==> config.mk <==
export PLATFORM = ihp-sg13g2
export DESIGN_NAME = sad_addr_gen_flat
export DESIGN_NICKNAME = d
export VERILOG_FILES = /design/src/rtl/sad_pkg.sv /design/src/rtl/sad_addr_gen_if.sv /design/src/rtl/sad_ofs_table.sv /design/src/rtl/sad_addr_gen.sv /design/src/flat_wrapper.sv
export SDC_FILE = /design/constraint.sdc
export NUM_CORES = 1
export LEC_CHECK = 0
export BUFFER_PORTS_ARGS = -buffer_cell sg13g2_buf_2
export CAP_MARGIN = 20
export CELL_PAD_IN_SITES_DETAIL_PLACEMENT = 1
export CELL_PAD_IN_SITES_GLOBAL_PLACEMENT = 1
export CORE_UTILIZATION = 40
export CTS_BUF_LIST = sg13g2_buf_16
export CTS_CLUSTER_SIZE = 4
export DETAILED_ROUTE_END_ITERATION = 8
export GPL_ROUTABILITY_DRIVEN = 0
export MAX_ROUTING_LAYER = Metal4
export PLACE_DENSITY_LB_ADDON = 0.1
export SYNTH_ARGS = -nofsm -noshare
export SYNTH_HDL_FRONTEND = slang
export SYNTH_SLANG_ARGS = --single-unit
==> constraint.sdc <==
create_clock -name Clk -period 4.9 [get_ports Clk]
set_input_delay 0 -clock Clk [delete_from_list [all_inputs] [get_ports Clk]]
set_output_delay 0 -clock Clk [all_outputs]
set_load 0.1 [all_outputs]
==> src/rtl/sad_pkg.sv <==
// Shared definitions for the SAD address generator: walker FSM encoding and default widths.
package sad_pkg;

   localparam int SAD_ADDR_W = 32;

   typedef enum logic [1:0] {
      ST_IDLE = 2'd0,
      ST_RUN  = 2'd1,
      ST_DONE = 2'd2
   } sad_state_e;

endpackage

==> src/rtl/sad_addr_gen_if.sv <==
// Address stream from the SAD window walker to the SAD memory port (valid/ready).
interface sad_addr_gen_if #(
   parameter int ADDR_W = 32,
   parameter int CNT_W  = 8
);

   logic [ADDR_W-1:0] addr;
   logic              addr_valid;
   logic              addr_ready;
   logic [CNT_W-1:0]  row_idx;
   logic [CNT_W-1:0]  col_idx;
   logic              last;

   modport master (
      output addr, addr_valid, row_idx, col_idx, last,
      input  addr_ready
   );

   modport slave (
      input  addr, addr_valid, row_idx, col_idx, last,
      output addr_ready
   );

endinterface

==> src/rtl/sad_ofs_table.sv <==
// NUM_OFS x ADDR_W offset register file: one write port, one async read port, sync active-low clear.
module sad_ofs_table #(
   parameter int ADDR_W  = 32,
   parameter int NUM_OFS = 4,
   parameter int SEL_W   = $clog2(NUM_OFS)
) (
   input  logic              Clk,
   input  logic              Rst,
   input  logic              wr_en,
   input  logic [SEL_W-1:0]  wr_idx,
   input  logic [ADDR_W-1:0] wr_data,
   input  logic [SEL_W-1:0]  rd_idx,
   output logic [ADDR_W-1:0] rd_data
);

   logic [ADDR_W-1:0] mem_q [NUM_OFS];
   logic [ADDR_W-1:0] mem_d [NUM_OFS];

   always_comb begin
      for (int i = 0; i < NUM_OFS; i++) begin
         mem_d[i] = mem_q[i];
      end
      if (wr_en && (int'(wr_idx) < NUM_OFS)) begin
         mem_d[wr_idx] = wr_data;
      end
   end

   always_ff @(posedge Clk) begin
      for (int i = 0; i < NUM_OFS; i++) begin
         if (!Rst) begin
            mem_q[i] <= '0;
         end else begin
            mem_q[i] <= mem_d[i];
         end
      end
   end

   // Out-of-range selectors (non power-of-two tables) read as a zero offset.
   always_comb begin
      rd_data = '0;
      if (int'(rd_idx) < NUM_OFS) begin
         rd_data = mem_q[rd_idx];
      end
   end

endmodule

==> src/rtl/sad_addr_gen.sv <==
// SAD window address generator: base+offset[sel] latched on start, then a rows x cols walk.
// Optional `define SAD_AG_BOUND_EN adds the limit input and advisory oob output.
//
// state   | meaning
// --------+-----------------------------------------------------------
// ST_IDLE | waiting for start; no address presented
// ST_RUN  | addr_valid high, one address per accepted beat
// ST_DONE | single-cycle completion, done pulse
module sad_addr_gen
   import sad_pkg::*;
#(
   parameter int ADDR_W  = SAD_ADDR_W,
   parameter int NUM_OFS = 4,
   parameter int CNT_W   = 8,
   parameter int SEL_W   = $clog2(NUM_OFS)
) (
   input  logic              Clk,
   input  logic              Rst,
   input  logic              ofs_wr_en,
   input  logic [SEL_W-1:0]  ofs_wr_idx,
   input  logic [ADDR_W-1:0] ofs_wr_data,
   input  logic              start,
   input  logic [ADDR_W-1:0] base,
   input  logic [SEL_W-1:0]  sel,
   input  logic [CNT_W-1:0]  rows,
   input  logic [CNT_W-1:0]  cols,
   input  logic [ADDR_W-1:0] stride,
   sad_addr_gen_if.master    ag,
`ifdef SAD_AG_BOUND_EN
   input  logic [ADDR_W-1:0] limit,
   output logic              oob,
`endif
   output logic              busy,
   output logic              done
);

   sad_state_e        state_q, state_d;
   logic [ADDR_W-1:0] rb_q, rb_d;
   logic [ADDR_W-1:0] stride_q, stride_d;
   logic [CNT_W-1:0]  rows_q, rows_d;
   logic [CNT_W-1:0]  cols_q, cols_d;
   logic [CNT_W-1:0]  row_q, row_d;
   logic [CNT_W-1:0]  col_q, col_d;
   logic [ADDR_W-1:0] ofs_rd;
   logic              last_col;
   logic              last_row;

   // Async read: a write landing on the same edge as start is not yet visible.
   sad_ofs_table #(
      .ADDR_W  (ADDR_W),
      .NUM_OFS (NUM_OFS),
      .SEL_W   (SEL_W)
   ) u_ofs_table (
      .Clk     (Clk),
      .Rst     (Rst),
      .wr_en   (ofs_wr_en),
      .wr_idx  (ofs_wr_idx),
      .wr_data (ofs_wr_data),
      .rd_idx  (sel),
      .rd_data (ofs_rd)
   );

   assign last_col = (col_q == cols_q - CNT_W'(1));
   assign last_row = (row_q == rows_q - CNT_W'(1));

   always_comb begin
      state_d  = state_q;
      rb_d     = rb_q;
      stride_d = stride_q;
      rows_d   = rows_q;
      cols_d   = cols_q;
      row_d    = row_q;
      col_d    = col_q;
      case (state_q)
         ST_IDLE: begin
            if (start) begin
               rb_d     = base + ofs_rd;
               stride_d = stride;
               rows_d   = rows;
               cols_d   = cols;
               row_d    = '0;
               col_d    = '0;
               state_d  = ((rows == '0) || (cols == '0)) ? ST_DONE : ST_RUN;
            end
         end
         ST_RUN: begin
            if (ag.addr_ready) begin
               if (last_row && last_col) begin
                  state_d = ST_DONE;
               end
               if (!last_col) begin
                  col_d = col_q + CNT_W'(1);
               end else begin
                  col_d = '0;
                  row_d = row_q + CNT_W'(1);
                  rb_d  = rb_q + stride_q;
               end
            end
         end
         ST_DONE: state_d = ST_IDLE;
         default: state_d = ST_IDLE;
      endcase
   end

   always_ff @(posedge Clk) begin
      if (!Rst) begin
         state_q  <= ST_IDLE;
         rb_q     <= '0;
         stride_q <= '0;
         rows_q   <= '0;
         cols_q   <= '0;
         row_q    <= '0;
         col_q    <= '0;
      end else begin
         state_q  <= state_d;
         rb_q     <= rb_d;
         stride_q <= stride_d;
         rows_q   <= rows_d;
         cols_q   <= cols_d;
         row_q    <= row_d;
         col_q    <= col_d;
      end
   end

   assign ag.addr_valid = (state_q == ST_RUN);
   assign ag.addr       = rb_q + ADDR_W'(col_q);
   assign ag.row_idx    = row_q;
   assign ag.col_idx    = col_q;
   assign ag.last       = ag.addr_valid && last_row && last_col;
   assign busy          = (state_q == ST_RUN) || (state_q == ST_DONE);
   assign done          = (state_q == ST_DONE);

`ifdef SAD_AG_BOUND_EN
   // Advisory only: the walk continues past the bound.
   assign oob = ag.addr_valid && (ag.addr >= limit);
`endif

endmodule

==> src/flat_wrapper.sv <==
// flat-port wrapper written by rule: the top's interface ports become plain ports
module sad_addr_gen_flat import sad_pkg::*;
#(
   parameter int ADDR_W  = SAD_ADDR_W,
   parameter int NUM_OFS = 4,
   parameter int CNT_W   = 8,
   parameter int SEL_W   = $clog2(NUM_OFS)
)
  (Clk, Rst, ofs_wr_en, ofs_wr_idx, ofs_wr_data, start, base, sel, rows, cols, stride, busy, done, ag_addr, ag_addr_valid, ag_row_idx, ag_col_idx, ag_last, ag_addr_ready);
  sad_addr_gen_if #(.ADDR_W(ADDR_W), .CNT_W(CNT_W)) ag_i ();
  input  logic Clk;
  input  logic Rst;
  input  logic ofs_wr_en;
  input  logic [SEL_W-1:0] ofs_wr_idx;
  input  logic [ADDR_W-1:0] ofs_wr_data;
  input  logic start;
  input  logic [ADDR_W-1:0] base;
  input  logic [SEL_W-1:0] sel;
  input  logic [CNT_W-1:0] rows;
  input  logic [CNT_W-1:0] cols;
  input  logic [ADDR_W-1:0] stride;
  output logic busy;
  output logic done;
  output wire logic [$bits(ag_i.addr)-1:0] ag_addr;
  output wire logic [$bits(ag_i.addr_valid)-1:0] ag_addr_valid;
  output wire logic [$bits(ag_i.row_idx)-1:0] ag_row_idx;
  output wire logic [$bits(ag_i.col_idx)-1:0] ag_col_idx;
  output wire logic [$bits(ag_i.last)-1:0] ag_last;
  input wire logic [$bits(ag_i.addr_ready)-1:0] ag_addr_ready;
  assign ag_addr = ag_i.addr;
  assign ag_addr_valid = ag_i.addr_valid;
  assign ag_row_idx = ag_i.row_idx;
  assign ag_col_idx = ag_i.col_idx;
  assign ag_last = ag_i.last;
  assign ag_i.addr_ready = ag_addr_ready;
  sad_addr_gen #(.ADDR_W(ADDR_W), .NUM_OFS(NUM_OFS), .CNT_W(CNT_W), .SEL_W(SEL_W)) u_core (.Clk(Clk), .Rst(Rst), .ofs_wr_en(ofs_wr_en), .ofs_wr_idx(ofs_wr_idx), .ofs_wr_data(ofs_wr_data), .start(start), .base(base), .sel(sel), .rows(rows), .cols(cols), .stride(stride), .ag(ag_i), .busy(busy), .done(done));
endmodule
==> out/metrics.cfg, run 1 <==
[critical_path]
cp_cell_sequence=buf_1 > nand3_1 > nand2b_1 > a221oi_1 > nor4_2 > nor3_2 > a221oi_1 > o21ai_1 > a221oi_1 > o21ai_1 > nand4_1 > a221oi_1 > nor2_1 > a221oi_1 > a21o_1
r2r_cells=15
cp.arrival_ns=3.52
crit_start=u_core.rb_q[3]
r2r_end=u_core.rb_q[31]
critPathTopFamily=compound AO/OA/AOI/OAI gates
crit_top_cell=a221oi_1
critPathBufInv=1
startpoint_type=register
critPathMaxFanout=8
r2r_start=u_core.rb_q[3]
cp_slowest_stage_delay_ns=0.38
crit_slowest_cell=a221oi_1
crit_required_ns=5.09
r2r_slack_ns=1.57
endpoint_kind=register
critPathKind=register to register

[floorplan]
start_util=0.4079
core_sq_um=69230
io_pins=173
die_h_um=300.7
die_w_um=300.7
die_area_sq_um=90430
rows=69
taps=0

[detailed_routing]
dr.pass1.iters=5
drtIter0Drc=600
via_per_inst=5.859
drt_wl_total_mm=67.55
vias=14040
drc_errors=0
ant_nets=0
route.detailed.wl_per_inst_um=28.18

[synth]
synth_sequential_area_ratio=0.3920
synth_cells=1924
netlist_area_sq_um=28240
ys_ff_latch=226
ys_types=38
syn_area_per_cell_sq_um=14.68
synth_warnings=1

[sta]
worst_pin_slew_ns=0.5413
tns_ns=0
holdWs_ns=0.03105
rsz0062_at_grt=false
min_period_ns=3.325
drv_slew=0
setup_ws_ns=1.575
skew_ns=0.007076
min_period_over_period=0.6786
drv_fanout=1
fmax_mhz=300.7
slew_headroom=0.7841
hold_violations=0
setup_viol=0

[place]
dp_hpwl_mm=52.60
place_ws_ns=1.571
port-buffer-count=172

[outcome]
failed_checks=fanout limit
outcome=complete, but fails checks

[clock_network]
clock_sinks=226
clkTransAtPathRegs_ns=0.02
numCtsBuffers=74
clockBufferDepth=3
cts_htree_levels=4
worstSkewPairLatency_ns=0.31
cts-root-buf=buf_16
cts_tree=built
cts_setup_buffers=0

[flow_run]
maxCapViolCount=0

[layout]
nNetsFinal=2512
drive_gt1_frac=0.1097
n_antenna_cell=0
multi_input_area_sq_um=14890
num-fill-cells=4685
area_growth_pct=26.07
final_cell_mix=226 x dfrbpq_1, 226 x tiehi, 204 x nand2_1
seqCellArea_sq_um=11070

[global_routing]
track_usage=0.1343
grt_pass1_wl_mm=104.5
grt_pass1_vias=15150
grt_max_degree=17
grt_overflow=0
antenna_found_initial=0

[worst_hold_path]
hp-class=input pin to register
min_path_cells=3
hold_start=Rst
hold_path_end=u_core.u_ofs_table.mem_q[0][28]

[power_and_ir_drop]
power_density_nw_per_um2=194.1
p_leak_nw=2112
ir_worst_vdd_mv=10.42
total_power_mw=6.910

[sequential cells by signal, indices dropped and copies added, names as in the netlist]
| register | flops |
|---|---|
| u_core.u_ofs_table.mem_q | 128 |
| u_core.rb_q | 32 |
| u_core.stride_q | 32 |
| u_core.ag.col_idx | 8 |
| u_core.ag.row_idx | 8 |
| u_core.cols_q | 8 |
| u_core.rows_q | 8 |
| u_core.state_q | 2 |
[cell usage after synthesis]
cell / n / share of area
dfrbpq_1: 226 / 0.39
nand2_1: 204 / 0.052
a21oi_1: 193 / 0.062
buf_1: 189 / 0.049
o21ai_1: 174 / 0.056
nor2_1: 122 / 0.031
xnor2_1: 117 / 0.060
and2_1: 98 / 0.031
nand2b_1: 81 / 0.026
inv_1: 76 / 0.015
mux2_1: 76 / 0.049
nor3_1: 52 / 0.017
nand3_1: 45 / 0.014
a22oi_1: 30 / 0.012
mux4_1: 30 / 0.040
a221oi_1: 28 / 0.014
xor2_1: 26 / 0.013
or2_1: 24 / 0.0077
a21o_1: 23 / 0.010
buf_2: 22 / 0.0071
nor2b_1: 16 / 0.0051
nor4_1: 14 / 0.0054
buf_4: 10 / 0.0051
nand3b_1: 8 / 0.0036
nand4_1: 7 / 0.0027
and3_1: 6 / 0.0027
or3_1: 6 / 0.0027
and4_1: 4 / 0.0021
buf_8: 4 / 0.0033
or4_1: 3 / 0.0015
a21oi_2: 2 / 0.0010
nor4_2: 2 / 0.0015
and3_2: 1 / 0.00045
buf_16: 1 / 0.0016
nand2_2: 1 / 0.00039
nor2_2: 1 / 0.00039
nor3_2: 1 / 0.00058
tiehi: 1 / 0.00026
[cell type report]
| type | count | share of cell area |
|---|---|---|
| multi-input combinational | 1395 | 0.4183 |
| sequential | 226 | 0.3110 |
| timing repair buffer | 392 | 0.1096 |
| clock buffer | 81 | 0.1032 |
| tie | 226 | 0.04607 |
| inverter | 76 | 0.01162 |
| clock inverter | 1 | 0.0002039 |
[through the flow]
stage | instances | instance area (sq um) | util
floorplan | 2149 | 29870 | -
global placement | 2233 | 30580 | 0.4417
detailed placement | 2233 | 30580 | 0.4417
CTS | 2397 | 35600 | 0.5142
global route | 2397 | 35600 | 0.5142
finish | 2397 | 35600 | 0.5142
[metal layers]
metal	wire, um	share of wire	global-route usage
Metal2	36810	0.54	0.2424
Metal3	29670	0.44	0.1553
Metal4	1065	0.016	0
Metal5	0	0	-
[repair_timing]
item,CTS,global route
hold buffers,82,0
resized for setup,0,0
hold endpoints to repair,179,0
[logic make-up after synthesis]
kind of cell	share of synthesized area
and+or+nand+nor	0.2093
buffers and inverters	0.08038
AOI/OAI and AO/OA	0.1552
xor gates and xnor gates	0.07350
muxes	0.08931
DFF	0.3920
other	0.0002570
[worst min-delay path: stages]
cell	delay, ns
buf_2	0.08
inv_1	0.16
a21oi_1	0.06
[report_power, final]
group / internal, mW / total [mW] / switching [mW]
clock network: 2.39 / 3.24 / 0.844
registers: 2.65 / 2.73 / 0.0886
logic: 0.345 / 0.939 / 0.595
[worst max-delay path by stage]
stage	endpoint	slack, ns	cells past startpoint
3_3_place_gp	u_core.rb_q[31]	1.65	17
4_1_cts	u_core.rb_q[31]	1.61	15
6_report	u_core.rb_q[31]	1.57	15
3_5_place_dp	u_core.rb_q[31]	1.57	17
5_1_grt	u_core.rb_q[31]	1.23	15
2_1_floorplan	ag_addr[31]	1.81	18
Power figures use the tool's default switching activity.
==> run 2: changes to the inputs <==
==> constraint.sdc (replaced) <==
create_clock -name Clk -period 2.85 [get_ports Clk]
set_input_delay 0 -clock Clk [delete_from_list [all_inputs] [get_ports Clk]]
set_output_delay 0 -clock Clk [all_outputs]
set_load 0.1 [all_outputs]
==> run 2 against run 1 <==
Final area is 1.9% higher. Routed wire length rose by 2.0%. Highest routed layer unchanged. Sequential cell count unchanged. The run still ends with fanout limit unresolved.
==> out/metrics.cfg, run 2 (same netlist as run 1, synthesis figures left out) <==
[critical_path]
startpoint_type=register  ; unchanged
r2r_end=u_core.rb_q[28]  ; was u_core.rb_q[31]
cp.arrival_ns=2.96  ; was 3.52 ns
r2r_slack_ns=0.06  ; was 1.57 ns
crit_required_ns=3.02  ; was 5.09 ns
critPathKind=register to register  ; unchanged
r2r_cells=18  ; was 15
r2r_start=u_core.rb_q[1]  ; was u_core.rb_q[3]
critPathMaxFanout=5  ; was 8
endpoint_kind=register  ; unchanged

[global_routing]
grt_pass1_vias=15180  ; was 15150
track_usage=0.1360  ; was 0.1343
antenna_found_initial=0  ; unchanged
grt_max_degree=17  ; unchanged
grt_pass1_wl_mm=105.9  ; was 104.5 mm
grt_overflow=0  ; unchanged

[floorplan]
start_util=0.4079  ; unchanged
die_area_sq_um=90430  ; unchanged
die_h_um=300.7  ; unchanged
rows=69  ; unchanged
core_sq_um=69230  ; unchanged
io_pins=173  ; unchanged
die_w_um=300.7  ; unchanged
taps=0  ; unchanged

[power_and_ir_drop]
total_power_mw=11.99  ; was 6.910 mW
p_leak_nw=2081  ; was 2112 nW
intPower_mw=9.313  ; was 5.381 mW
combPwrFrac=0.142  ; was 0.136
switching_share=0.2232  ; was 0.2210
power_density_nw_per_um2=330.6  ; was 194.1 nW/um^2
ir_worst_vdd_mv=19.10  ; was 10.42 mV
p_seq_frac=0.392  ; was 0.396
clkPwrFrac=0.466  ; was 0.468
switching_power_mw=2.676  ; was 1.527 mW

[clock_network]
cts_htree_levels=4  ; unchanged
worstSkewPairLatency_ns=0.31  ; about the same
clockBufferDepth=3  ; unchanged
cts_tree=built  ; unchanged
clock_sinks=226  ; unchanged
cts-root-buf=buf_16  ; unchanged
clkTransAtPathRegs_ns=0.02  ; about the same
numCtsBuffers=74  ; unchanged

[place]
place_ws_ns=-0.1015  ; was 1.571 ns
dp_cells=2247  ; was 2233
port-buffer-count=172  ; unchanged
place_area_sq_um=30930  ; was 30580 sq um
dp_hpwl_mm=52.86  ; was 52.60 mm

[sta]
worst_pin_slew_ns=0.5354  ; was 0.5413 ns
slew_headroom=0.7865  ; was 0.7841
fmax_mhz=358.5  ; was 300.7 MHz
rsz0062_at_grt=true  ; was false
hold_violations=0  ; unchanged
drv_fanout=1  ; unchanged
min_period_over_period=0.9786  ; was 0.6786
setup_ws_ns=0.06096  ; was 1.575 ns
drv_slew=0  ; unchanged
setup_viol=0  ; unchanged
skew_ns=0.009451  ; was 0.007076 ns
min_period_ns=2.789  ; was 3.325 ns

[layout]
drive_gt1_frac=0.1212  ; was 0.1097
regMostFlops=u_core.u_ofs_table.mem_q  ; unchanged
final_common_cell=tiehi
nNetsFinal=2553  ; was 2512
final_util=0.5238  ; was 0.5142
n_antenna_cell=0  ; unchanged
reg.largest.list=u_core.u_ofs_table.mem_q x128, u_core.rb_q x32, u_core.stride_q x32  ; unchanged
area_growth_pct=28.42  ; was 26.07%
largest_register_ffs=128  ; unchanged
fin_area_sq_um=36270  ; was 35600 sq um
fin_cells=2443  ; was 2397
final_cell_mix=226 x tiehi, 219 x dfrbpq_1, 202 x nand2_1  ; was 226 x dfrbpq_1, 226 x tiehi, 204 x nand2_1

[detailed_routing]
route.detailed.wl_per_inst_um=28.20  ; was 28.18 um
ant_nets=0  ; unchanged
vias=14300  ; was 14040
via_per_inst=5.853  ; was 5.859
drt_wl_total_mm=68.90  ; was 67.55 mm
dr.pass1.iters=4  ; was 5
drc_errors=0  ; unchanged
drtIter0Drc=695  ; was 600

[worst_hold_path]
min_path_cells=4  ; was 3
hold_path_end=u_core.rb_q[22]  ; was u_core.u_ofs_table.mem_q[0][28]
hold_start=base[22]  ; was Rst
hp-class=input pin to register  ; unchanged

[outcome]
outcome=complete, but fails checks  ; unchanged
failed_checks=fanout limit  ; unchanged

[flow_run]
maxCapViolCount=0  ; unchanged

## run 2: cell count changes in the layout (fill, tap and decap cells not counted), moves of 3 or more
cell / before / now
buf_2: 173 / 176
inv_1: 76 / 81
dfrbpq_1: 226 / 219
buf_16: 81 / 86
buf_4: 0 / 4
dfrbpq_2: 0 / 7
buf_1: 137 / 162
## run 2: through the flow
step                setup TNS, ns  hold slack, ns
global route              -0.9318         0.02298
floorplan                       0          0.1058
global placement         -0.02299          0.1751
finish                          0         0.03693
CTS                             0         0.01294
detailed placement        -0.2255          0.1778
## run 2: power groups by stage
stage / sequential [mW] / combinational [mW] / clock (mW)
2_1_floorplan: 4.62 / 1.26 / 0
3_3_place_gp: 4.72 / 1.57 / 0
3_5_place_dp: 4.73 / 1.60 / 0
4_1_cts: 4.70 / 1.68 / 5.63
5_1_grt: 4.72 / 1.85 / 5.79
6_report: 4.70 / 1.70 / 5.59
## run 2: layout make-up
type	instances	area, sq um
clock buffers	81	3674
tie cells	226	1640
flip-flops and latches	226	11080
repair buffers	433	4476
clock inverters	6	34.47
inverters	76	413.7
fillers	4638	32970
multi-input cells	1395	14940
## run 2: per-layer routing
layer / track usage / share of wire / wire [um]
Metal2: 0.2495 / 0.56 / 38460
Metal3: 0.1537 / 0.43 / 29490
Metal4: 0.0003293 / 0.014 / 945
Metal5: - / 0 / 0
## run 2: timing repair
| item | in CTS | in global routing |
|---|---|---|
| hold buffers | 84 | 0 |
| endpoints found under the setup margin | 14 | 23 |
| setup buffers | 2 | 23 |
| hold endpoints to repair | 177 | 0 |
| pin swaps | 6 | 18 |
| gates resized for setup | 6 | 12 |
## run 2: worst max-delay path by stage
| stage | startpoint | to | cells past startpoint |
|---|---|---|---|
| detailed placement | u_core.rb_q[0] | u_core.rb_q[28] | 15 |
| global route | u_core.rb_q[1] | ag_addr[31] | 16 |
| CTS | u_core.rb_q[1] | ag_addr[31] | 16 |
| finish | u_core.rb_q[1] | u_core.rb_q[28] | 18 |
| floorplan | u_core.ag.col_idx[0] | ag_addr[31] | 18 |
| global placement | u_core.rb_q[0] | u_core.rb_q[28] | 15 |
## run 2: worst max-delay path: stages (launching register included)
cell,delay (ns)
dfrbpq_2,0.19
buf_1,0.07
a22oi_1,0.10
o21ai_1,0.10
a221oi_1,0.32
nor4_2,0.14
nor3_2,0.14
a221oi_1,0.09
buf_2,0.12
o21ai_1,0.20
a221oi_1,0.16
buf_2,0.13
o21ai_1,0.07
nand4_1,0.22
buf_1,0.14
a21oi_2,0.10
nor4_1,0.07
nand3b_1,0.13
a221oi_1,0.16
==> run 3: changes to the inputs <==
--- a/config.mk
+++ b/config.mk
@@ -5,10 +5,12 @@
 export SDC_FILE = /design/constraint.sdc
 export NUM_CORES = 1
 export LEC_CHECK = 0
+export ABC_AREA = 1
 export BUFFER_PORTS_ARGS = -buffer_cell sg13g2_buf_2
 export CAP_MARGIN = 20
 export CELL_PAD_IN_SITES_DETAIL_PLACEMENT = 1
 export CELL_PAD_IN_SITES_GLOBAL_PLACEMENT = 1
+export CORE_MARGIN = 20
 export CORE_UTILIZATION = 40
 export CTS_BUF_LIST = sg13g2_buf_16
 export CTS_CLUSTER_SIZE = 4
==> run 3 against run 2 <==
Clock skew is 0.0022 ns higher. The run ends with fanout limit, setup timing unresolved. Combinational power grew 100%. Setup slack worse by 1.3 ns. Critical path type is now register to primary output. Final area increased by 5.7%. Largest cell class unchanged. Worst hold slack better by 0.028 ns. Core utilization rose by 8.3 points. Synthesized area fell by 8.6%. Sequential cell count unchanged. Total power grew 17%. Count of clock-buffer cells in the layout did not move. First-iteration DRC count increased by 37%.
==> out/metrics.cfg, run 3 <==
[outcome]
outcome=complete, but fails checks  ; unchanged
failed_checks=fanout limit, setup timing  ; was fanout limit

[detailed_routing]
drtIter0Drc=954  ; was 695
via_per_inst=5.618  ; was 5.853
vias=16900  ; was 14300
dr.pass1.iters=5  ; was 4
drt_wl_total_mm=83.31  ; was 68.90 mm
ant_nets=0  ; unchanged
drc_errors=0  ; unchanged
route.detailed.wl_per_inst_um=27.70  ; was 28.20 um

[sta]
rsz0062_at_grt=true  ; unchanged
hold_violations=0  ; unchanged
worst_pin_slew_ns=0.4200  ; was 0.5354 ns
drv_slew=0  ; unchanged
setup_ws_ns=-1.227  ; was 0.06096 ns
drv_fanout=1  ; unchanged
min_period_over_period=1.430  ; was 0.9786
min_period_ns=4.077  ; was 2.789 ns
fmax_mhz=245.3  ; was 358.5 MHz
skew_ns=0.01165  ; was 0.009451 ns
setup_viol=33  ; was 0
slew_headroom=0.8325  ; was 0.7865

[synth]
synth_ff_type=dfrbpq_1  ; unchanged
ys_types=34  ; was 38
syn_area_per_cell_sq_um=13.30  ; was 14.68 sq um
yosys-top-cells-area=dfrbpq_1 43%, a21oi_1 12%, o21ai_1 9.1%, nand2_1 7.4%, inv_1 6.0%  ; was dfrbpq_1 39%, a21oi_1 6.2%, xnor2_1 6.0%, o21ai_1 5.6%, nand2_1 5.2%
synth_warnings=1  ; unchanged
synth_sequential_area_ratio=0.4290  ; was 0.3920
synth-compound-area-share=0.2300  ; was 0.1552
ys_ff_latch=226  ; unchanged
netlist_area_sq_um=25810  ; was 28240 sq um
synth_most_common_cell=a21oi_1  ; was dfrbpq_1
synth_mux_area_frac=0  ; was 0.08931
synth_cells=1940  ; was 1924
netlist.area_leader.share=0.4290  ; was 0.3920
synth_top_area_cell=dfrbpq_1  ; unchanged
yosys.area_share.simple=0.1863  ; was 0.2093
synth_commonest_cells=342 x a21oi_1, 284 x inv_1, 263 x nand2_1, 259 x o21ai_1, 226 x dfrbpq_1  ; was 226 x dfrbpq_1, 204 x nand2_1, 193 x a21oi_1, 189 x buf_1, 174 x o21ai_1
synth_comb_area_leader=compound AO/OA/AOI/OAI gates  ; was simple AND/OR/NAND/NOR gates
synth-xor-area-share=0.04050  ; was 0.07350

[place]
place_area_sq_um=30870  ; was 30930 sq um
place_ws_ns=-0.6089  ; was -0.1015 ns
dp_hpwl_mm=52.80  ; was 52.86 mm
port-buffer-count=172  ; unchanged

[layout]
regMostFlops=u_core.u_ofs_table.mem_q  ; unchanged
num-fill-cells=4546  ; was 4638
nNetsFinal=3120  ; was 2553
drive_gt1_frac=0.1377  ; was 0.1212
reg.largest.list=u_core.u_ofs_table.mem_q x128, u_core.rb_q x32, u_core.stride_q x32  ; unchanged
area_growth_pct=48.60  ; was 28.42%
fin_area_sq_um=38350  ; was 36270 sq um
final_cell_mix=595 x buf_1, 321 x a21oi_1, 284 x inv_1  ; was 226 x tiehi, 219 x dfrbpq_1, 202 x nand2_1
largest_register_ffs=128  ; unchanged
final_common_cell=buf_1  ; was tiehi

[clock_network]
numCtsBuffers=74  ; unchanged
clock_sinks=226  ; unchanged
clockBufferDepth=3  ; unchanged
cts_htree_levels=4  ; unchanged
cts-root-buf=buf_16  ; unchanged
clkTransAtPathRegs_ns=0.02  ; about the same
cts_tree=built  ; unchanged
worstSkewPairLatency_ns=0.31  ; about the same

[power_and_ir_drop]
power_density_nw_per_um2=366.1  ; was 330.6 nW/um^2
ir_worst_vdd_mv=8.440  ; was 19.10 mV
total_power_mw=14.04  ; was 11.99 mW
p_leak_nw=1495  ; was 2081 nW

[floorplan]
core_sq_um=63230  ; was 69230 sq um
die_h_um=294  ; was 300.7 um
die_w_um=294  ; was 300.7 um
taps=0  ; unchanged
start_util=0.4081  ; was 0.4079
io_pins=173  ; unchanged
die_area_sq_um=86440  ; was 90430 sq um
rows=66  ; was 69

[flow_run]
maxCapViolCount=0  ; unchanged

[critical_path]
r2r_cells=40  ; was 18
crit_required_ns=2.85  ; was 3.02 ns
critPathMaxFanout=3  ; was 5
critPathKind=register to primary output  ; was register to register
cp.arrival_ns=4.08  ; was 2.96 ns
startpoint_type=register  ; unchanged
cp_slowest_stage_delay_ns=0.21  ; was 0.32 ns
r2r_slack_ns=-1.14  ; was 0.06 ns
r2r_start=u_core.rb_q[1]  ; unchanged
r2r_end=u_core.rb_q[30]  ; was u_core.rb_q[28]
crit_slowest_cell=dfrbpq_2  ; was a221oi_1
crit_top_cell=buf_1  ; was a221oi_1
endpoint_kind=primary output  ; was register

[global_routing]
track_usage=0.1737  ; was 0.1360
grt_overflow=0  ; unchanged
grt_pass1_vias=17840  ; was 15180
grt_max_degree=17  ; unchanged
grt_pass1_wl_mm=127.1  ; was 105.9 mm
antenna_found_initial=1  ; was 0

[worst_hold_path]
min_path_cells=4  ; unchanged
hold_path_end=u_core.u_ofs_table.mem_q[1][13]  ; was u_core.rb_q[22]
hp-class=input pin to register  ; unchanged
hold_start=ofs_wr_en  ; was base[22]

run 3: changes by cell type in the layout (fill, tap and decap cells not counted), moves of 76 or more:
| cell | previous run | this run |
|---|---|---|
| buf_1 | 162 | 595 |
| and2_1 | 96 | 2 |
| inv_1 | 81 | 284 |
| mux2_1 | 76 | 0 |
| o21ai_1 | 174 | 259 |
| a21oi_1 | 192 | 321 |
run 3: metal layers:
layer | routed length, um | global-route usage
Metal3 | 32910 | 0.1776
Metal5 | 0 | -
Metal2 | 44910 | 0.3244
Metal4 | 5494 | 0.01810
run 3: logic make-up after synthesis:
kind of cell,after synthesis
other cells,1
flops,226
xor+xnor,72
compound gates,636
simple gates,584
buf+inv,421
run 3: worst max-delay path: cells and delay by family, from the launching register on:
family	cells	cell delay, ns
buf+inv	43	3.30
xor+xnor	2	0.27
flops	1	0.21
run 3: layout make-up:
class,instances,area [sq um],area share
flip-flops and latches,226,11090,0.2891
multi-input cells,1292,12090,0.3152
diodes,1,5.443,0.0001419
inverters,296,1651,0.04306
clock inverters,3,18.14,0.0004731
repair buffers,883,8187,0.2135
clock buffers,81,3674,0.09581
tie cells,226,1640,0.04277
run 3: per-stage QoR:
step / setup TNS, ns / utilization / std cells / hold slack (ns)
after global routing: -30.43 / 0.6065 / 3008 / 0.05273
after global placement: -4.009 / 0.4882 / 2576 / 0.2008
after CTS: -12.92 / 0.6132 / 3116 / 0.02393
after floorplan: -3.732 / - / 2165 / 0.1118
after detailed placement: -5.807 / 0.4882 / 2576 / 0.2028
final: -21.63 / 0.6065 / 3008 / 0.06501
run 3: what timing repair did:
action                                  in CTS  in global routing
setup buffers                              374                 94
endpoints found under the setup margin      23                 42
resized for setup                           31                 76
hold buffers                                84                  0
pin swaps                                   26                 71
hold endpoints to repair                   176                  0
run 3: how the worst max path moves through the flow:
stage / from / end / slack [ns]
floorplan: u_core.ag.col_idx[1] / ag_addr[31] / -0.69
global placement: u_core.rb_q[1] / u_core.rb_q[30] / -0.48
detailed placement: u_core.rb_q[1] / u_core.rb_q[30] / -0.61
CTS: u_core.rb_q[1] / ag_addr[31] / -0.62
global route: u_core.rb_q[1] / ag_addr[1] / -1.48
finish: u_core.rb_q[1] / ag_addr[1] / -1.23
run 3: report_power, final:
| part | total, mW | internal (mW) | switching [mW] |
|---|---|---|---|
| Combinational | 3.47 | 1.23 | 2.24 |
| Clock | 5.61 | 4.11 | 1.50 |
| Sequential | 4.96 | 4.77 | 0.196 |
| Total | 14.0 | 10.1 | 3.93 |
